This run uses the ASAP7 PDK with modified .lib files. The gates' delay, capacitance and power values were changed, so the results differ from those of the original ASAP7. The other PDK files (.lef, .gds, wire RC) are unchanged.

**config.mk**
```make
export PLATFORM = asap7
export DESIGN_NAME = matmul_sequencer
export DESIGN_NICKNAME = d
export VERILOG_FILES = /design/src/rtl/matmul_pkg.sv /design/src/rtl/matmul_mac.sv /design/src/rtl/matmul_sequencer.sv
export SDC_FILE = /design/constraint.sdc
export NUM_CORES = 1
export LEC_CHECK = 0
export BUFFER_PORTS_ARGS = -buffer_cell BUFx4_ASAP7_75t_R
export CORE_AREA = 3 3 22.6 37.5
export CORNER = WC
export DETAILED_ROUTE_END_ITERATION = 8
export DIE_AREA = 0 0 25.6 40.5
export PLACE_DENSITY = 0.66
export RECOVER_POWER = 25
export SKIP_CTS_REPAIR_TIMING = 1
export SLEW_MARGIN = 20
export SYNTH_ARGS = -nofsm -noshare
export SYNTH_HDL_FRONTEND = slang
export SYNTH_HIERARCHICAL = 1
export SYNTH_MINIMUM_KEEP_SIZE = 0
export SYNTH_SLANG_ARGS = --single-unit
export WC_NLDM_LIB_FILES = /design/modified/asap7sc7p5t_AO_RVT_SS_nldm_211120.lib /design/modified/asap7sc7p5t_INVBUF_RVT_SS_nldm_220122.lib /design/modified/asap7sc7p5t_OA_RVT_SS_nldm_211120.lib /design/modified/asap7sc7p5t_SIMPLE_RVT_SS_nldm_211120.lib /design/modified/asap7sc7p5t_SEQ_RVT_SS_nldm_220123.lib
```
**constraint.sdc**
```tcl
# times in ps, capacitances in fF
create_clock -name clock -period 2180 [get_ports clock]
set_input_delay 109 -clock clock [delete_from_list [all_inputs] [get_ports clock]]
set_output_delay 109 -clock clock [all_outputs]
set_load 10 [all_outputs]
```
**src/rtl/matmul_pkg.sv**
```systemverilog
// Shared types and helpers for the matrix-multiply sequencer.
//   state_t : sequencer FSM states
//   idx_w   : index width for a dimension of size n, at least one bit
package matmul_pkg;

    typedef enum logic [2:0] {
        IDLE,
        RUN,
        DRAIN,
        WRITE,
        DONE
    } state_t;

    function automatic int unsigned idx_w(input int unsigned n);
        return (n > 32'd1) ? 32'($clog2(n)) : 32'd1;
    endfunction

endpackage

```
**src/rtl/matmul_mac.sv**
```systemverilog
// Signed multiply-accumulate at full precision.
//   clock, reset : rising-edge clock, async active-high reset
//   ena          : advance enable; low holds the accumulator
//   clear        : start a new dot product (acc restarts from zero)
//   acc_en       : add a*b this cycle
//   a, b         : signed operands
//   res          : low WIDTH_BIT bits of the accumulator (wraps)
module matmul_mac #(
    parameter int unsigned WIDTH_BIT = 32,
    parameter int unsigned ACC_WIDTH = 2 * WIDTH_BIT + 1
) (
    input  logic                        clock,
    input  logic                        reset,
    input  logic                        ena,
    input  logic                        clear,
    input  logic                        acc_en,
    input  logic signed [WIDTH_BIT-1:0] a,
    input  logic signed [WIDTH_BIT-1:0] b,
    output logic signed [WIDTH_BIT-1:0] res
);

    logic signed [ACC_WIDTH-1:0] acc;
    logic signed [ACC_WIDTH-1:0] a_ext;
    logic signed [ACC_WIDTH-1:0] b_ext;
    logic signed [ACC_WIDTH-1:0] acc_nxt;

    // Sign-extend before multiplying so the product is exact.
    always_comb begin
        a_ext   = ACC_WIDTH'(a);
        b_ext   = ACC_WIDTH'(b);
        acc_nxt = (clear ? '0 : acc) + (acc_en ? a_ext * b_ext : '0);
    end

    always_ff @(posedge clock or posedge reset) begin
        if (reset) begin
            acc <= '0;
        end else if (ena) begin
            acc <= acc_nxt;
        end
    end

    assign res = WIDTH_BIT'(acc);

endmodule

```
**src/rtl/matmul_sequencer.sv**
```systemverilog
// Computes O = A x B one element at a time, reading A/B buffers with
// one-cycle read latency and writing each result over valid/ready.
//   clock, reset            : rising-edge clock, async active-high reset
//   ena                     : global advance enable
//   start / busy / done     : command interface
//   a_rd_en, a_row, a_col   : A read request (i,k); a_rd_data next cycle
//   b_rd_en, b_row, b_col   : B read request (k,j); b_rd_data next cycle
//   o_wr_en, o_row, o_col,
//   o_wr_data, o_ready      : result write handshake
module matmul_sequencer
    import matmul_pkg::*;
#(
    parameter  int unsigned AROWS     = 3,
    parameter  int unsigned ACOLUMNS  = 3,
    parameter  int unsigned BCOLUMNS  = 3,
    parameter  int unsigned WIDTH_BIT = 32,
    parameter  int unsigned ACC_WIDTH = 2 * WIDTH_BIT + 32'($clog2(ACOLUMNS)) + 1,
    localparam int unsigned RW        = idx_w(AROWS),
    localparam int unsigned KW        = idx_w(ACOLUMNS),
    localparam int unsigned CW        = idx_w(BCOLUMNS)
) (
    input  logic                        clock,
    input  logic                        reset,
    input  logic                        ena,
    input  logic                        start,
    output logic                        busy,
    output logic                        done,
    output logic                        a_rd_en,
    output logic [RW-1:0]               a_row,
    output logic [KW-1:0]               a_col,
    input  logic signed [WIDTH_BIT-1:0] a_rd_data,
    output logic                        b_rd_en,
    output logic [KW-1:0]               b_row,
    output logic [CW-1:0]               b_col,
    input  logic signed [WIDTH_BIT-1:0] b_rd_data,
    output logic                        o_wr_en,
    output logic [RW-1:0]               o_row,
    output logic [CW-1:0]               o_col,
    output logic signed [WIDTH_BIT-1:0] o_wr_data,
    input  logic                        o_ready
);

    state_t        state, state_nxt;
    logic [RW-1:0] i_q, i_nxt;
    logic [KW-1:0] k_q, k_nxt;
    logic [CW-1:0] j_q, j_nxt;
    logic          rd_q, rd_nxt;
    logic          wr_q, wr_nxt;
    logic          busy_q, busy_nxt;
    logic          done_q, done_nxt;
    logic          rd_pend_q;
    logic          xfer;
    logic          mac_clear;

    assign xfer      = wr_q & o_ready & ena;
    assign mac_clear = (state == RUN) && (k_q == '0);

    // Next state and counters; everything holds while ena is low.
    always_comb begin
        state_nxt = state;
        i_nxt     = i_q;
        j_nxt     = j_q;
        k_nxt     = k_q;
        if (ena) begin
            case (state)
                IDLE: begin
                    if (start) begin
                        state_nxt = RUN;
                        i_nxt     = '0;
                        j_nxt     = '0;
                        k_nxt     = '0;
                    end
                end
                RUN: begin
                    if (k_q == KW'(ACOLUMNS - 1)) begin
                        state_nxt = DRAIN;
                        k_nxt     = '0;
                    end else begin
                        k_nxt = k_q + KW'(1);
                    end
                end
                DRAIN: state_nxt = WRITE;
                WRITE: begin
                    if (xfer) begin
                        k_nxt = '0;
                        if (j_q == CW'(BCOLUMNS - 1)) begin
                            j_nxt = '0;
                            if (i_q == RW'(AROWS - 1)) begin
                                i_nxt     = '0;
                                state_nxt = DONE;
                            end else begin
                                i_nxt     = i_q + RW'(1);
                                state_nxt = RUN;
                            end
                        end else begin
                            j_nxt     = j_q + CW'(1);
                            state_nxt = RUN;
                        end
                    end
                end
                DONE:    state_nxt = IDLE;
                default: state_nxt = IDLE;
            endcase
        end
        rd_nxt   = (state_nxt == RUN);
        wr_nxt   = (state_nxt == WRITE);
        busy_nxt = (state_nxt != IDLE);
        done_nxt = (state_nxt == DONE);
    end

    always_ff @(posedge clock or posedge reset) begin
        if (reset) begin
            state     <= IDLE;
            i_q       <= '0;
            j_q       <= '0;
            k_q       <= '0;
            rd_q      <= 1'b0;
            wr_q      <= 1'b0;
            busy_q    <= 1'b0;
            done_q    <= 1'b0;
            rd_pend_q <= 1'b0;
        end else begin
            state  <= state_nxt;
            i_q    <= i_nxt;
            j_q    <= j_nxt;
            k_q    <= k_nxt;
            rd_q   <= rd_nxt;
            wr_q   <= wr_nxt;
            busy_q <= busy_nxt;
            done_q <= done_nxt;
            // Data for a read lands one advancing cycle later, even across stalls.
            if (ena) begin
                rd_pend_q <= rd_q;
            end
        end
    end

    matmul_mac #(
        .WIDTH_BIT (WIDTH_BIT),
        .ACC_WIDTH (ACC_WIDTH)
    ) u_mac (
        .clock  (clock),
        .reset  (reset),
        .ena    (ena),
        .clear  (mac_clear),
        .acc_en (rd_pend_q),
        .a      (a_rd_data),
        .b      (b_rd_data),
        .res    (o_wr_data)
    );

    // Strobes are suppressed in the same cycle ena drops.
    assign a_rd_en = rd_q & ena;
    assign b_rd_en = rd_q & ena;
    assign done    = done_q & ena;
    assign busy    = busy_q;
    assign o_wr_en = wr_q;
    assign a_row   = i_q;
    assign a_col   = k_q;
    assign b_row   = k_q;
    assign b_col   = j_q;
    assign o_row   = i_q;
    assign o_col   = j_q;

endmodule
```
**asap7_excerpts/config.mk**
```make
# From asap7/config.mk (excerpt)
# The design's config.mk overrides what is set with ?=.
export DONT_USE_CELLS          = *x1p*_ASAP7* *xp*_ASAP7*
export DONT_USE_CELLS          += SDF* ICG*
export PLACE_DENSITY ?= 0.60
export MIN_ROUTING_LAYER       ?= M2
export MIN_CLK_ROUTING_LAYER   ?= M4
export MAX_ROUTING_LAYER       ?= M7
```
**asap7_excerpts/tech.lef**
```lef
# From asap7/lef/asap7_tech_1x_201209.lef (excerpt)
LAYER M2
  TYPE ROUTING ;
  DIRECTION HORIZONTAL ;
  WIDTH 0.018 ;
  PITCH 0.045 0.036 ;
END M2
LAYER M3
  TYPE ROUTING ;
  DIRECTION VERTICAL ;
  PITCH 0.036 ;
  WIDTH 0.018 ;
END M3
LAYER M4
  TYPE ROUTING ;
  DIRECTION HORIZONTAL ;
  PITCH 0.048 ;
  WIDTH 0.024 ;
END M4
LAYER M5
  TYPE ROUTING ;
  DIRECTION VERTICAL ;
  PITCH 0.048 ;
  WIDTH 0.024 ;
END M5
LAYER M6
  TYPE ROUTING ;
  DIRECTION HORIZONTAL ;
  PITCH 0.064 ;
  WIDTH 0.032 ;
END M6
LAYER M7
  TYPE ROUTING ;
  DIRECTION VERTICAL ;
  PITCH 0.064 ;
  WIDTH 0.032 ;
  TYPE ROUTING ;
  DIRECTION VERTICAL ;
END M7
# From asap7/lef/asap7sc7p5t_28_R_1x_220121a.lef (excerpt)
SITE asap7sc7p5t
  CLASS CORE ;
  SIZE 0.054 BY 0.270 ;
END asap7sc7p5t
```
**asap7_excerpts/setRC.tcl**
```tcl
# From asap7/setRC.tcl (excerpt)
# kohm/um and fF/um, for estimates until the routed wires are extracted.
set_layer_rc -layer M2 -resistance 4.62311E-02 -capacitance 1.84542E-01
set_layer_rc -layer M3 -resistance 3.63251E-02 -capacitance 1.53955E-01
set_layer_rc -layer M4 -resistance 2.03083E-02 -capacitance 1.89434E-01
set_layer_rc -layer M5 -resistance 1.93005E-02 -capacitance 1.71593E-01
set_layer_rc -layer M6 -resistance 1.18619E-02 -capacitance 1.76146E-01
set_layer_rc -layer M7 -resistance 1.25311E-02 -capacitance 1.47030E-01
set_wire_rc -signal -resistance 3.23151E-02 -capacitance 1.73323E-01
set_wire_rc -clock -resistance 5.13971E-02 -capacitance 1.44549E-01
```
**asap7_excerpts/modified/cells.lib**
```liberty
/* Modified .lib (not the original ASAP7 values) */
/* An excerpt, not the whole library; the values are the modified ones that the flow read. It holds,
   for a selection of cell families, the type with the most total area after synthesis (run 1). It
   also covers part of the worst setup path after layout (run 1). Delay tables are given for some
   arcs of that path, cut to the rows and columns near its slews and loads. Where several tables fit
   an arc's edges, the slowest sets its delay; tables that set no delay on this path are left out.
   Further tables are examples, with their first few index points only. Units and nominal
   conditions, the same in each file, are given once. Everything else is left out. */
/* /design/modified/asap7sc7p5t_AO_RVT_SS_nldm_211120.lib (modified) */
library (asap7sc7p5t_AO_RVT_SS_nldm_211120) {
  delay_model : table_lookup;
  capacitive_load_unit (1,ff);
  leakage_power_unit : "1pW";
  time_unit : "1ps";
  voltage_unit : "1V";
  nom_voltage : 0.63;
  lu_table_template (delay_template_7x7_x1) {
    variable_1 : input_net_transition;
    variable_2 : total_output_net_capacitance;
  }
  cell (AO21x1_ASAP7_75t_R) {
    area : 0.08748;
    leakage_power () {
      value : 3494.3;
    }
    pin (Y) {
      direction : output;
      function : "(A1 * A2) + (B)";
    }
    pin (A1) {
      direction : input;
      capacitance : 0.715163;
      rise_capacitance : 0.715163;
      fall_capacitance : 0.704813;
    }
    pin (A2) {
      direction : input;
      capacitance : 0.73427;
      rise_capacitance : 0.733939;
      fall_capacitance : 0.73427;
    }
    pin (B) {
      direction : input;
      capacitance : 0.735506;
      rise_capacitance : 0.730224;
      fall_capacitance : 0.735506;
    }
  }
  cell (AO21x2_ASAP7_75t_R) {
    area : 0.10206;
    pin (Y) {
      direction : output;
      function : "(A1 * A2) + (B)";
      timing () {
        related_pin : "B";
        timing_sense : positive_unate;
        timing_type : combinational;
        when : "(!A1 * A2)";
        cell_fall (delay_template_7x7_x1) {
          index_1 ("20, 40, 80");
          index_2 ("1.44, 2.88");
          values ( \
            "57.6658, 64.9705", \
            "64.4462, 71.7216", \
            "75.5404, 83.1098" \
          );
        }
      }
    }
    pin (A1) {
      direction : input;
      capacitance : 0.715785;
      rise_capacitance : 0.715785;
      fall_capacitance : 0.706153;
    }
    pin (A2) {
      direction : input;
      capacitance : 0.736264;
      rise_capacitance : 0.736264;
      fall_capacitance : 0.736119;
    }
    pin (B) {
      direction : input;
      capacitance : 0.7371;
      rise_capacitance : 0.731882;
      fall_capacitance : 0.7371;
    }
  }
}
/* /design/modified/asap7sc7p5t_INVBUF_RVT_SS_nldm_220122.lib (modified) */
library (asap7sc7p5t_INVBUF_RVT_SS_nldm_211120) {
  lu_table_template (delay_template_7x7_x1) {
    variable_1 : input_net_transition;
    variable_2 : total_output_net_capacitance;
  }
  power_lut_template (power_template_7x7_x1) {
    variable_1 : input_transition_time;
    variable_2 : total_output_net_capacitance;
  }
  cell (BUFx2_ASAP7_75t_R) {
    area : 0.0729;
    leakage_power () {
      value : 3941.53;
    }
    pin (Y) {
      direction : output;
      function : "A";
    }
    pin (A) {
      direction : input;
      capacitance : 0.65845;
      rise_capacitance : 0.65845;
      fall_capacitance : 0.658288;
    }
  }
  cell (BUFx6f_ASAP7_75t_R) {
    area : 0.1458;
    pin (Y) {
      direction : output;
      function : "A";
      timing () {
        related_pin : "A";
        timing_sense : positive_unate;
        timing_type : combinational;
        cell_fall (delay_template_7x7_x1) {
          index_1 ("40, 80");
          index_2 ("2.88, 5.76, 11.52");
          values ( \
            "34.6181, 37.9233, 43.3708", \
            "44.4461, 47.9998, 53.7723" \
          );
        }
      }
    }
    pin (A) {
      direction : input;
      capacitance : 1.45501;
      rise_capacitance : 1.45501;
      fall_capacitance : 1.45343;
    }
  }
  cell (INVx1_ASAP7_75t_R) {
    area : 0.04374;
    leakage_power () {
      value : 820.303;
    }
    pin (Y) {
      direction : output;
      function : "!A";
      timing () {
        related_pin : "A";
        timing_sense : negative_unate;
        timing_type : combinational;
        cell_rise (delay_template_7x7_x1) {
          index_1 ("20, 40, 80");
          index_2 ("0.72, 1.44, 2.88");
          values ( \
            "18.5562, 24.4351, 35.765", \
            "24.6046, 32.728, 45.0251", \
            "32.6105, 43.9218, 60.9073" \
          );
        }
      }
      internal_power () {
        related_pin : "A";
        rise_power (power_template_7x7_x1) {
          index_1 ("5, 10, 20");
          index_2 ("0.72, 1.44");
          values ( \
            "0.1419, 0.144091", \
            "0.137844, 0.140966", \
            "0.133196, 0.135354" \
          );
        }
      }
    }
    pin (A) {
      direction : input;
      capacitance : 0.607704;
      rise_capacitance : 0.607704;
      fall_capacitance : 0.607018;
    }
  }
}
/* /design/modified/asap7sc7p5t_OA_RVT_SS_nldm_211120.lib (modified) */
library (asap7sc7p5t_OA_RVT_SS_nldm_211120) {
  lu_table_template (delay_template_7x7_x1) {
    variable_1 : input_net_transition;
    variable_2 : total_output_net_capacitance;
  }
  cell (OA211x2_ASAP7_75t_R) {
    area : 0.11664;
    pin (Y) {
      direction : output;
      function : "(A1 * B * C) + (A2 * B * C)";
      timing () {
        related_pin : "C";
        timing_sense : positive_unate;
        timing_type : combinational;
        when : "(A1 * A2 * B)";
        cell_fall (delay_template_7x7_x1) {
          index_1 ("20, 40, 80");
          index_2 ("1.44, 2.88");
          values ( \
            "65.0763, 71.8717", \
            "73.0929, 79.8502", \
            "89.3546, 96.0267" \
          );
        }
      }
    }
    pin (A1) {
      direction : input;
      capacitance : 0.561122;
      rise_capacitance : 0.558067;
      fall_capacitance : 0.561122;
    }
    pin (A2) {
      direction : input;
      capacitance : 0.59694;
      rise_capacitance : 0.59694;
      fall_capacitance : 0.596382;
    }
    pin (B) {
      direction : input;
      capacitance : 0.452528;
      rise_capacitance : 0.452528;
      fall_capacitance : 0.446319;
    }
    pin (C) {
      direction : input;
      capacitance : 0.465193;
      rise_capacitance : 0.465193;
      fall_capacitance : 0.456654;
    }
  }
  cell (OA21x2_ASAP7_75t_R) {
    area : 0.10206;
    leakage_power () {
      value : 3094.64;
    }
    pin (Y) {
      direction : output;
      function : "(A1 * B) + (A2 * B)";
    }
    pin (A1) {
      direction : input;
      capacitance : 0.636126;
      rise_capacitance : 0.63033;
      fall_capacitance : 0.636126;
    }
    pin (A2) {
      direction : input;
      capacitance : 0.673226;
      rise_capacitance : 0.673226;
      fall_capacitance : 0.67226;
    }
    pin (B) {
      direction : input;
      capacitance : 0.659194;
      rise_capacitance : 0.659194;
      fall_capacitance : 0.651678;
    }
  }
}
/* /design/modified/asap7sc7p5t_SIMPLE_RVT_SS_nldm_211120.lib (modified) */
library (asap7sc7p5t_SIMPLE_RVT_SS_nldm_211120) {
  lu_table_template (delay_template_7x7_x1) {
    variable_1 : input_net_transition;
    variable_2 : total_output_net_capacitance;
  }
  power_lut_template (power_template_7x7_x1) {
    variable_1 : input_transition_time;
    variable_2 : total_output_net_capacitance;
  }
  cell (AND2x2_ASAP7_75t_R) {
    area : 0.08748;
    leakage_power () {
      value : 3952.31;
    }
    pin (Y) {
      direction : output;
      function : "(A * B)";
      timing () {
        related_pin : "B";
        timing_sense : positive_unate;
        timing_type : combinational;
        cell_fall (delay_template_7x7_x1) {
          index_1 ("10, 20");
          index_2 ("1.44, 2.88");
          values ( \
            "26.8187, 31.0046", \
            "30.0007, 34.1844" \
          );
        }
      }
      internal_power () {
        related_pin : "B";
        rise_power (power_template_7x7_x1) {
          index_1 ("5, 10");
          index_2 ("1.44, 2.88");
          values ( \
            "0.187445, 0.195612", \
            "0.185152, 0.192779" \
          );
        }
      }
    }
    pin (A) {
      direction : input;
      capacitance : 0.57727;
      rise_capacitance : 0.57727;
      fall_capacitance : 0.563929;
    }
    pin (B) {
      direction : input;
      capacitance : 0.632601;
      rise_capacitance : 0.631956;
      fall_capacitance : 0.632601;
    }
  }
  cell (FAx1_ASAP7_75t_R) {
    area : 0.20412;
    leakage_power () {
      value : 3678.81;
    }
    pin (CON) {
      direction : output;
      function : "(!A * !B) + (!A * !CI) + (!B * !CI)";
      internal_power () {
        related_pin : "CI";
        when : "(!A * B)";
        rise_power (power_template_7x7_x1) {
          index_1 ("5, 10");
          index_2 ("0.72, 1.44");
          values ( \
            "0.206679, 0.207415", \
            "0.205419, 0.20669" \
          );
        }
      }
    }
    pin (SN) {
      direction : output;
      function : "(A * B * !CI) + (A * !B * CI) + (!A * B * CI) + (!A * !B * !CI)";
      timing () {
        related_pin : "CI";
        timing_sense : positive_unate;
        timing_type : combinational;
        when : "(!A * B)";
        cell_fall (delay_template_7x7_x1) {
          index_1 ("5, 10, 20");
          index_2 ("0.72, 1.44, 2.88");
          values ( \
            "50.6767, 70.5623, 109.862", \
            "51.6888, 71.7116, 111.125", \
            "54.2806, 74.2227, 113.585" \
          );
        }
      }
    }
    pin (A) {
      direction : input;
      capacitance : 1.78231;
      rise_capacitance : 1.78231;
      fall_capacitance : 1.77881;
    }
    pin (B) {
      direction : input;
      capacitance : 1.95016;
      rise_capacitance : 1.94908;
      fall_capacitance : 1.95016;
    }
    pin (CI) {
      direction : input;
      capacitance : 1.47987;
      rise_capacitance : 1.47499;
      fall_capacitance : 1.47987;
    }
  }
  cell (NAND2x1_ASAP7_75t_R) {
    area : 0.08748;
    leakage_power () {
      value : 1285.07;
    }
    pin (Y) {
      direction : output;
      function : "(!A) + (!B)";
      timing () {
        related_pin : "A";
        timing_sense : negative_unate;
        timing_type : combinational;
        cell_rise (delay_template_7x7_x1) {
          index_1 ("5, 10, 20");
          index_2 ("0.72, 1.44");
          values ( \
            "13.4356, 17.6959", \
            "14.9114, 19.2082", \
            "18.0868, 22.3575" \
          );
        }
      }
    }
    pin (A) {
      direction : input;
      capacitance : 0.906401;
      rise_capacitance : 0.906401;
      fall_capacitance : 0.874572;
    }
    pin (B) {
      direction : input;
      capacitance : 0.905955;
      rise_capacitance : 0.905865;
      fall_capacitance : 0.905955;
    }
  }
  cell (NOR2x1_ASAP7_75t_R) {
    area : 0.08748;
    leakage_power () {
      value : 2380.45;
    }
    pin (Y) {
      direction : output;
      function : "(!A * !B)";
      timing () {
        related_pin : "A";
        timing_sense : negative_unate;
        timing_type : combinational;
        cell_rise (delay_template_7x7_x1) {
          index_1 ("5, 10");
          index_2 ("0.72, 1.44");
          values ( \
            "15.0603, 20.0824", \
            "16.8229, 21.8823" \
          );
        }
      }
    }
    pin (A) {
      direction : input;
      capacitance : 1.11884;
      rise_capacitance : 1.08658;
      fall_capacitance : 1.11884;
    }
    pin (B) {
      direction : input;
      capacitance : 1.13723;
      rise_capacitance : 1.13723;
      fall_capacitance : 1.13518;
    }
  }
  cell (OR2x2_ASAP7_75t_R) {
    area : 0.08748;
    leakage_power () {
      value : 4087.19;
    }
    pin (Y) {
      direction : output;
      function : "(A) + (B)";
      timing () {
        related_pin : "A";
        timing_sense : positive_unate;
        timing_type : combinational;
        cell_rise (delay_template_7x7_x1) {
          index_1 ("5, 10, 20");
          index_2 ("1.44, 2.88, 5.76");
          values ( \
            "28.8901, 34.7666, 45.4026", \
            "30.9756, 36.8466, 47.516", \
            "34.9272, 40.783, 51.4269" \
          );
        }
      }
    }
    pin (A) {
      direction : input;
      capacitance : 0.55818;
      rise_capacitance : 0.548279;
      fall_capacitance : 0.55818;
    }
    pin (B) {
      direction : input;
      capacitance : 0.574449;
      rise_capacitance : 0.574449;
      fall_capacitance : 0.573262;
    }
  }
  cell (TIEHIx1_ASAP7_75t_R) {
    area : 0.04374;
    leakage_power () {
      value : 1.45579;
    }
    pin (H) {
      direction : output;
      function : "1";
    }
  }
  cell (XNOR2x2_ASAP7_75t_R) {
    area : 0.16038;
    leakage_power () {
      value : 6002.33;
    }
    pin (Y) {
      direction : output;
      function : "(A * B) + (!A * !B)";
      timing () {
        related_pin : "B";
        timing_sense : negative_unate;
        timing_type : combinational;
        when : "!A";
        cell_rise (delay_template_7x7_x1) {
          index_1 ("20, 40, 80");
          index_2 ("1.44, 2.88");
          values ( \
            "57.0727, 63.4526", \
            "63.9345, 70.3252", \
            "73.4591, 79.8318" \
          );
        }
      }
    }
    pin (A) {
      direction : input;
      capacitance : 1.24502;
      rise_capacitance : 1.2439;
      fall_capacitance : 1.24502;
    }
    pin (B) {
      direction : input;
      capacitance : 1.18513;
      rise_capacitance : 1.18513;
      fall_capacitance : 1.06763;
    }
  }
}
/* /design/modified/asap7sc7p5t_SEQ_RVT_SS_nldm_220123.lib (modified) */
library (asap7sc7p5t_SEQ_RVT_SS_nldm_220123) {
  lu_table_template (delay_template_7x7) {
    variable_1 : input_net_transition;
    variable_2 : total_output_net_capacitance;
  }
  cell (DFFASRHQNx1_ASAP7_75t_R) {
    area : 0.37908;
    leakage_power () {
      value : 7768.52;
    }
    pin (QN) {
      direction : output;
      function : "IQN";
      timing () {
        related_pin : "CLK";
        timing_sense : non_unate;
        timing_type : rising_edge;
        cell_rise (delay_template_7x7) {
          index_1 ("5, 10");
          index_2 ("0.72, 1.44, 2.88");
          values ( \
            "111.608, 123.642, 143.596", \
            "114.335, 126.39, 146.338" \
          );
        }
      }
    }
    pin (CLK) {
      direction : input;
      capacitance : 0.525118;
      rise_capacitance : 0.525118;
      fall_capacitance : 0.524409;
    }
    pin (D) {
      direction : input;
      capacitance : 0.638651;
      rise_capacitance : 0.638651;
      fall_capacitance : 0.631249;
    }
    pin (RESETN) {
      direction : input;
      capacitance : 0.85187;
      rise_capacitance : 0.85187;
      fall_capacitance : 0.84829;
    }
    pin (SETN) {
      direction : input;
      capacitance : 1.24196;
      rise_capacitance : 1.24196;
      fall_capacitance : 1.24134;
    }
    ff (IQN,IQNN) {
      clear : "!SETN";
      clocked_on : "CLK";
      next_state : "!D";
      preset : "!RESETN";
    }
  }
}
```
# results with the modified .lib
== Use of the excerpt's cells after synthesis (run 1) ==
{| class="wikitable"
|+ Instances and area
! cell type !! number !! area (µm²)
|-
| FAx1 || 408 || 83.281
|-
| AND2x2 || 530 || 46.364
|-
| INVx1 || 722 || 31.580
|-
| XNOR2x2 || 192 || 30.793
|-
| DFFASRHQNx1 || 46 || 17.438
|-
| NAND2x1 || 125 || 10.935
|-
| BUFx2 || 131 || 9.550
|-
| NOR2x1 || 95 || 8.311
|-
| OA21x2 || 56 || 5.715
|-
| AO21x1 || 54 || 4.724
|-
| OR2x2 || 36 || 3.149
|-
| OA211x2 || 14 || 1.633
|-
| BUFx6f || 3 || 0.437
|-
| AO21x2 || 3 || 0.306
|-
| TIEHIx1 || 2 || 0.087
|-
| types not in the excerpt (35) || 350 || 44.790
|-
| total || 2767 || 299.094
|}

== Cell delays on the worst setup path of the routed design (run 1) ==
Extracted parasitics: loads include the wires, and delays are computed at the effective capacitance, not at the whole load.

* Path kind: input to register
* Arrival at the input port: 109.0 ps

{| class="wikitable"
|+ Arc by arc
! cell type !! pins !! edge in and out !! input wire delay (ps) !! slew at the input (ps) !! fanout !! load (fF) !! arc delay (ps) !! arrival at the output (ps)
|-
| BUFx4 || A -> Y || fall -> fall || 0.3 || 0.9 || 16 || 15.00 || 51.8 || 161.1
|-
| BUFx6f || A -> Y || fall -> fall || 9.9 || 61.7 || 8 || 7.88 || 44.3 || 215.2
|-
| AND2x2 || A -> Y || fall -> fall || 0.8 || 23.7 || 1 || 1.57 || 32.6 || 248.7
|-
| FAx1 || CI -> SN || fall -> fall || 0.1 || 14.6 || 1 || 0.78 || 54.4 || 303.2
|-
| INVx1 || A -> Y || fall -> rise || 0.1 || 39.8 || 1 || 1.88 || 36.3 || 339.6
|-
| FAx1 || A -> SN || rise -> fall || 0.1 || 45.1 || 1 || 0.70 || 60.9 || 400.6
|-
| INVx1 || A -> Y || fall -> rise || 0.1 || 36.6 || 1 || 1.90 || 35.1 || 435.8
|-
| FAx1 || A -> SN || rise -> rise || 0.1 || 44.5 || 1 || 0.73 || 55.7 || 491.6
|-
| INVx1 || A -> Y || rise -> fall || 0.1 || 53.3 || 1 || 2.09 || 37.3 || 529.0
|-
| FAx1 || B -> CON || fall -> rise || 0.2 || 41.5 || 1 || 1.29 || 44.3 || 573.5
|-
| FAx1 || CON -> SN || rise -> fall || 0.0 || 64.0 || 1 || 0.83 || 26.9 || 600.4
|-
| INVx1 || A -> Y || fall -> rise || 0.1 || 42.2 || 1 || 1.79 || 36.4 || 636.9
|-
| [19 not listed] || n/a || n/a || n/a || n/a || n/a || n/a || n/a || n/a
|-
| FAx1 || A -> CON || rise -> fall || 0.2 || 23.0 || 1 || 1.32 || 28.3 || 1542.6
|-
| XOR2x2 || B -> Y || fall -> rise || 0.1 || 63.6 || 1 || 1.63 || 81.1 || 1623.8
|-
| XNOR2x2 || A -> Y || rise -> fall || 0.3 || 27.7 || 1 || 1.41 || 71.0 || 1695.1
|-
| XNOR2x2 || A -> Y || fall -> fall || 0.1 || 22.6 || 1 || 1.09 || 53.5 || 1748.7
|-
| XNOR2x2 || B -> Y || fall -> rise || 0.1 || 20.5 || 1 || 1.35 || 56.8 || 1805.6
|-
| XNOR2x2 || B -> Y || rise -> fall || 0.1 || 23.2 || 1 || 1.16 || 68.0 || 1873.7
|-
| XNOR2x2 || B -> Y || fall -> rise || 0.1 || 21.0 || 1 || 1.24 || 56.5 || 1930.2
|-
| XNOR2x2 || B -> Y || rise -> fall || 0.1 || 22.1 || 1 || 0.67 || 65.3 || 1995.6
|-
| AND2x2 || B -> Y || fall -> fall || 0.0 || 18.1 || 1 || 1.95 || 30.8 || 2026.5
|-
| XNOR2x1 || A -> Y || fall -> fall || 0.1 || 17.7 || 2 || 1.68 || 42.4 || 2069.0
|-
| OA211x2 || C -> Y || fall -> fall || 0.1 || 34.9 || 1 || 0.85 || 68.2 || 2137.4
|-
| AO21x2 || B -> Y || fall -> fall || 0.1 || 25.8 || 1 || 0.70 || 55.9 || 2193.3
|}

* Arrival time: 2193.4 ps
* Data required time: 2242.2 ps
* Setup slack: 48.8 ps

# results with the modified .lib
==> flow_summary.yaml, run 1 <==
grt:
  use_m3_pct: 21.23
  use_m4_pct: 1.457
  grt.total_usage_pct: 8.488
  grt.m2_usage_pct: 15.18
  grt_busiest_layer: "M3"
  grt-ovfl-total: 0
  grt_pass1_wl_um: 11320
  grt_max_degree: 39
  grt_pass1_vias: 22050
timing:
  holdWs_ps: 33.49
  fin_crit_ps: 2131
  hold_viol_final: 0
  fin_ws_ps: 48.83
  worst_pin_slew_ps: 216.8
  max_freq_mhz: 469.2
  clock-skew-final_ps: 5.144
  finalSetupViolCount: 0
  drv_slew: 0
  relSlewSlack_pct: 32.24
  min_period_over_period_pct: 97.76
worst_setup_path:
  crit_arrival_ps: 2193
  cp-start-kind: "input port"
  cpPeakStageDelay_ps: 112
  required_ps: 2242
  cp-end-kind: "register"
  critPathMaxFanout: 16
  cp_slowest_cell: "FAx1"
  path_class: "in -> reg"
  crit_top_cell: "FAx1"
placement:
  placed_cell_area_um2: 323.1
  io_buffers: 117
  gp_congestion: 0.6333
  dp_hpwl_um: 6357
  dp_slack_ps: -54.39
cts:
  cts_tree: "built"
  ctsHtreeMaxLevel: 2
  clk_pin_slew_ps: 28
  clk_root_buffer_cell: "BUFx8"
  cts_inserted_buffers: 5
  cts_buffer_depth: 2
  insertion_delay_ps: 73
  cts_sinks: 46
route:
  vias_per_cell: 6.510
  drc: 0
  wire_per_inst_um: 2.243
  via_count: 21010
  postRouteAntennaNets: 0
  first_pass_iters: 6
  drtIter0Drc: 560
  routed_wl_um: 7240
yosys:
  syn_inst: 2767
  ys_seq_area_share_pct: 5.830
  synth_cell_types: 50
  synth_area_um2: 299.1
  synthFlopType: "DFFASRHQNx1"
  synthArstFlopShare_pct: 100.0
  ys_ff_latch: 46
  syn_avg_cell_area_um2: 0.1081
  yosysWarnings: 33
floorplanning:
  fp.dieH_um: 40.50
  initial_core_util_pct: 44.97
  dieWidth_um: 25.60
  die_area_um2: 1037
  num_rows: 126
  ioPinCount: 118
  core_um2: 665.0
cells_and_area:
  antennaDiodeCount: 0
  final_area_um2: 326.5
  ff_latch_area_um2: 17.44
  area_growth_pct: 9.169
  nets: 3453
  drive_above_1_share_pct: 43.15
  multiInputGateArea_um2: 239.4
  num-fill-cells: 3615
run_status:
  status: "completed"
run:
  cap_violations: 0
min_path:
  hold_class: "in -> async"
## per-layer routing
layer  routed length (um)  share of wire (%)  vias up
M6                      0                  0        0
M7                      0                  0        -
M3                   4332                 60     1028
M1                      -                  -     7490
M4                    561                7.7      131
M5                    298                4.1        0
M2                   2047                 28    12370
## cells in the final DEF, fill, tap and decap left out, types with 12 or more instances in the layout
master	count
XOR2x2	73
NAND2x1	125
XNOR2x2	192
FAx1	408
TIEHIx1	46
AND3x1	73
AO21x1	54
BUFx4	110
OA21x2	56
BUFx6f	12
OAI21x1	16
AND2x2	527
MAJx2	42
AOI21x1	15
BUFx3	17
OR3x1	22
INVx1	716
OR2x2	36
OA211x2	14
BUFx2	145
INVx2	13
DFFASRHQNx1	46
NOR2x1	95
## worst max-delay path: cells and delay by family
family | cells | cell delay (ps)
fa+ha+maj | 11 | 666
compound gates | 6 | 302
buf+inv | 11 | 392
simple gates | 4 | 124
xor+xnor | 9 | 584
## cell usage after synthesis, types with 46 or more instances
library cell    n  share of area (%)
DFFASRHQNx1    46                5.8
NAND2x1       125                3.7
XNOR2x2       192                 10
INVx1         722                 11
NOR2x1         95                2.8
BUFx2         131                3.2
AND3x1         73                2.1
XOR2x2         73                3.9
FAx1          408                 28
AND2x2        530                 16
OA21x2         56                1.9
AO21x1         54                1.6
## metrics by stage
| step | TNS (ps) | utilization [%] | cells |
|---|---|---|---|
| 4_1_cts | 0 | 48.77 | 3210 |
| 6_report | 0 | 49.10 | 3228 |
| 3_3_place_gp | -43.34 | 48.51 | 3199 |
| 3_5_place_dp | -54.39 | 48.58 | 3203 |
| 2_1_floorplan | -63.58 | - | 2811 |
| 5_1_grt | -2.967 | 49.10 | 3228 |
## path summary, 6_finish.rpt
| kind | cells past startpoint | slack [ps] | to | startpoint |
|---|---|---|---|---|
| setup / recovery | 41 | 49 | u_mac/acc[31] | b_rd_data[6] |
| hold / removal | 2 | 33 | u_mac/acc[23] | reset |
| setup reg to reg | 35 | 260 | u_mac/acc[31] | state[0] |
| hold reg to reg | 2 | 143 | rd_pend_q | rd_q |
| max in group asynchronous | 5 | 1900 | u_mac/acc[3] | reset |
| min in group clock | 3 | 126 | u_mac/acc[21] | ena |
## kinds of logic after synthesis
group / after synthesis / synth area share [%]
adder cells (fa/ha/maj): 450 / 29.69
buffers and inverters: 867 / 14.16
AO/OA/AOI/OAI: 214 / 8.472
other: 2 / 0.02925
XOR/XNOR: 273 / 14.68
AND/OR/NAND/NOR: 915 / 27.14
flip-flops: 46 / 5.830
## final cells by class
type	instances	area share, %
Inverter	731	9.882
Sequential cell	46	5.340
Tie cell	46	0.6162
Timing Repair Buffer	294	8.203
Clock buffer	7	0.3929
Multi-Input combinational cell	1852	73.32
Tap cell	252	2.251
## state kept, by name, indices dropped and copies added, names as in the netlist
name / count
done_q: 1
u_mac/acc: 32
busy: 1
rd_pend_q: 1
rd_q: 1
b_col: 2
o_wr_en: 1
a_row: 2
a_col: 2
state: 3
Power of run 1 is left out: the tool's default activity adds up to more than one toggle a clock period on the data nets, which glitch-free logic cannot reach.
==> inputs of run 2 (changes only) <==
--- a/config.mk
+++ b/config.mk
@@ -10,8 +10,10 @@
 export CORNER = WC
 export DETAILED_ROUTE_END_ITERATION = 8
 export DIE_AREA = 0 0 25.6 40.5
+export GPL_ROUTABILITY_DRIVEN = 0
 export PLACE_DENSITY = 0.66
 export RECOVER_POWER = 25
+export REMOVE_ABC_BUFFERS = 1
 export SKIP_CTS_REPAIR_TIMING = 1
 export SLEW_MARGIN = 20
 export SYNTH_ARGS = -nofsm -noshare
# results with the modified .lib
==> flow_summary.yaml, run 2 (synthesis gave the netlist of run 1 again) <==
worst_setup_path:
  path_class: "in -> reg"
  cpPeakStageDelay_ps: 92
  cp-end-kind: "register"
  cp-start-kind: "input port"
  critPathMaxFanout: 11
  crit_top_cell: "XNOR2x2"
  required_ps: 2214
  crit_arrival_ps: 2169
  cp_slowest_cell: "FAx1"
route:
  drtIter0Drc: 463
  routed.top_layer: "M7"
  m2_length_um: 2003
  drc: 0
  vias_per_cell: 6.542
  wl_m4_um: 574
  via_count: 21460
  routed_wl_um: 7638
  first_pass_iters: 4
  dr_wl_m3_um: 4617
  postRouteAntennaNets: 0
  wire_per_inst_um: 2.329
placement:
  io_buffers: 117
  dp_slack_ps: -81.97
  placed_cell_area_um2: 328.0
  dp_hpwl_um: 6884
cts:
  clk_pin_slew_ps: 29
  cts_buffer_depth: 2
  cts_sinks: 46
  insertion_delay_ps: 74
  cts_inserted_buffers: 5
  ctsHtreeMaxLevel: 2
  clk_root_buffer_cell: "BUFx8"
  cts_tree: "built"
cells_and_area:
  layout_common_cells: "INVx1 (717), AND2x2 (529), FAx1 (408)"
  nets: 3504
  layout_commonest_cell: "INVx1"
  final_area_um2: 330.9
  reg_top3: "u_mac/acc: 32 flops, state: 3 flops"
  largest_reg_flops: 32
  regMostFlops: "u_mac/acc"
  area_growth_pct: 10.64
  drive_above_1_share_pct: 44.09
  antennaDiodeCount: 0
timing:
  drv_slew: 0
  min_period_over_period_pct: 97.96
  max_freq_mhz: 468.3
  fin_ws_ps: 44.47
  holdWs_ps: 37.38
  relSlewSlack_pct: 28.58
  clock-skew-final_ps: 5.341
  fin_crit_ps: 2136
  finalSetupViolCount: 0
  hold_viol_final: 0
  worst_pin_slew_ps: 228.5
  fin_setup_tns_ps: 0
floorplanning:
  die_area_um2: 1037
  num_rows: 126
  initial_core_util_pct: 44.97
  ioPinCount: 118
  dieWidth_um: 25.60
  core_um2: 665.0
  fp.dieH_um: 40.50
grt:
  grt.total_usage_pct: 9.003
  grt-ovfl-total: 0
  grt_max_degree: 45
  grt_pass1_vias: 22230
  grt_pass1_wl_um: 11870
run_status:
  status: "completed"
run:
  cap_violations: 0
min_path:
  hold_class: "in -> async"
run 2: changes by cell type in the layout (fill, tap and decap cells not counted), sizes merged:
cell / before / now
BUF: 301 / 351
CKINVDC: 0 / 1
INV: 731 / 732
run 2: path summary, 6_finish.rpt:
check,from,end,slack (ps),cells past startpoint
max,b_rd_data[6],u_mac/acc[31],44,39
min reg2reg,rd_q,rd_pend_q,137,2
min,reset,busy,37,2
max reg2reg,state[0],u_mac/acc[31],181,36
max in group asynchronous,reset,u_mac/acc[14],2005,4
min in group clock,ena,u_mac/acc[12],108,3
run 2: routing by layer:
layer	global-route usage [%]	up-vias
M7	0	-
M6	0	4
M5	3.458	6
M4	1.539	157
M3	22.70	1106
M2	14.97	12600
M1	-	7591
run 2: cell type report:
type	instances	area [um^2]
clock buffer	6	1.137
clock inverter	2	0.4374
fill	3577	334.1
inverter	731	32.25
multi-input combinational	1852	239.3
sequential	46	17.44
tap	252	7.348
tie	46	2.012
timing repair buffer	345	31.03
run 2: worst max-delay path: cells and delay by family:
family | cells | cell delay [ps]
XOR/XNOR | 13 | 856
adder cells (fa/ha/maj) | 6 | 346
AND/OR/NAND/NOR | 6 | 233
buffers and inverters | 6 | 217
AO/OA/AOI/OAI | 8 | 395
run 2: metrics by stage:
stage          std cells  util, %
6_report            3280    49.76
3_5_place_dp        3262    49.32
5_1_grt             3280    49.76
3_3_place_gp        3258    49.25
4_1_cts             3270    49.55
2_1_floorplan       2675        -
Power of run 2 is left out for the same reason.
==> inputs of run 3 (changes only) <==
--- a/config.mk
+++ b/config.mk
@@ -12,7 +12,6 @@
 export DIE_AREA = 0 0 25.6 40.5
 export GPL_ROUTABILITY_DRIVEN = 0
 export PLACE_DENSITY = 0.66
-export RECOVER_POWER = 25
 export REMOVE_ABC_BUFFERS = 1
 export SKIP_CTS_REPAIR_TIMING = 1
 export SLEW_MARGIN = 20
# results with the modified .lib
==> flow_summary.yaml, run 3 (synthesis gave the netlist of run 1 again) <==
timing:
  max_freq_mhz: 468.3
  hold_viol_final: 0
  fin_crit_ps: 2135
  finalSetupViolCount: 0
  fin_ws_ps: 44.53
  worst_pin_slew_ps: 229.1
  drv_slew: 0
  min_period_over_period_pct: 97.96
  relSlewSlack_pct: 28.40
  clock-skew-final_ps: 5.188
cts:
  cts_sinks: 46
  cts_tree: "built"
  cts_inserted_buffers: 5
  ctsHtreeMaxLevel: 2
  insertion_delay_ps: 74
  clk_pin_slew_ps: 29
  clk_root_buffer_cell: "BUFx8"
  cts_buffer_depth: 2
grt:
  grt.m2_usage_pct: 14.97
  grt_max_degree: 45
  use_m4_pct: 1.539
  grt-ovfl-total: 0
  use_m3_pct: 22.70
  grt_busiest_layer: "M3"
  grt_pass1_wl_um: 11870
  grt.total_usage_pct: 9.003
  grt_pass1_vias: 22230
worst_setup_path:
  cp_slowest_cell: "FAx1"
  crit_top_cell: "XNOR2x2"
  crit_arrival_ps: 2170
  critPathMaxFanout: 11
  path_class: "in -> reg"
  cpPeakStageDelay_ps: 92
  cp-start-kind: "input port"
  cp-end-kind: "register"
  required_ps: 2214
floorplanning:
  ioPinCount: 118
  dieWidth_um: 25.60
  fp.dieH_um: 40.50
  core_um2: 665.0
  die_area_um2: 1037
  initial_core_util_pct: 44.97
  num_rows: 126
run_status:
  status: "completed"
route:
  wire_per_inst_um: 2.328
  postRouteAntennaNets: 0
  m2_length_um: 1991
  dr_wl_m3_um: 4616
  drc: 0
  drtIter0Drc: 491
  wl_m4_um: 586
  routed_wl_um: 7636
  vias_per_cell: 6.550
  first_pass_iters: 5
  via_count: 21480
cells_and_area:
  num-fill-cells: 3574
  antennaDiodeCount: 0
  nets: 3504
  regMostFlops: "u_mac/acc"
  ff_latch_area_um2: 17.44
  layout_commonest_cell: "INVx1"
  layout_common_cells: "INVx1 (716), AND2x2 (529), FAx1 (408)"
  multiInputGateArea_um2: 239.3
  reg_top3: "u_mac/acc: 32 flops, state: 3 flops"
  area_growth_pct: 10.70
  largest_reg_flops: 32
  drive_above_1_share_pct: 44.12
placement:
  io_buffers: 117
  dp_slack_ps: -81.97
  dp_hpwl_um: 6884
run:
  cap_violations: 0
min_path:
  hold_class: "in -> async"
## run 3: changes by cell type in the layout (fill, tap and decap cells not counted)
cell and delta:
BUFx2 -4, BUFx3 +2, BUFx6f +2, INVx1 -1
INVx2 +1
## run 3: layer usage
layer  vias to the layer above  share of wire, %
M4                         165               7.7
M6                           2                 0
M2                       12590                26
M1                        7589                 -
M3                        1133                60
M5                           4               5.7
M7                           -             0.013
## run 3: cell type report
class / count / area share [%]
Clock buffer: 6 / 0.3435
Multi-Input combinational cell: 1852 / 72.26
Tie cell: 46 / 0.6077
Sequential cell: 46 / 5.266
Inverter: 731 / 9.745
Clock inverter: 2 / 0.1321
Tap cell: 252 / 2.219
Timing Repair Buffer: 345 / 9.423
## run 3: stage by stage
step	util, %	instances	cell area [um^2]	hold WS, ps	setup TNS (ps)
after floorplan	-	2675	290.8	115.9	-1129
after global placement	49.25	3258	327.5	138.1	-83.61
after detailed placement	49.32	3262	328.0	125.1	-81.97
after CTS	49.55	3270	329.5	35.50	0
after global routing	49.79	3280	331.1	36.86	-10.83
final	49.79	3280	331.1	38.17	0
## run 3: final timing paths
check / from / endpoint / slack (ps) / cells after the start
worst max-delay path: b_rd_data[6] / u_mac/acc[31] / 45 / 39
worst min-delay path: reset / busy / 38 / 2
worst max register to register: state[0] / u_mac/acc[31] / 183 / 36
worst min register to register: rd_q / rd_pend_q / 137 / 2
max in group asynchronous: reset / u_mac/acc[14] / 2029 / 4
min in group clock: ena / u_mac/acc[12] / 109 / 3
## run 3: critical path: cells and delay by family
family	cells	cell delay, ps
adders and majority gates	6	346
xor gates and xnor gates	13	857
AOI/OAI and AO/OA	8	395
and+or+nand+nor	6	234
buffers and inverters	6	217
Power of run 3 is left out for the same reason.
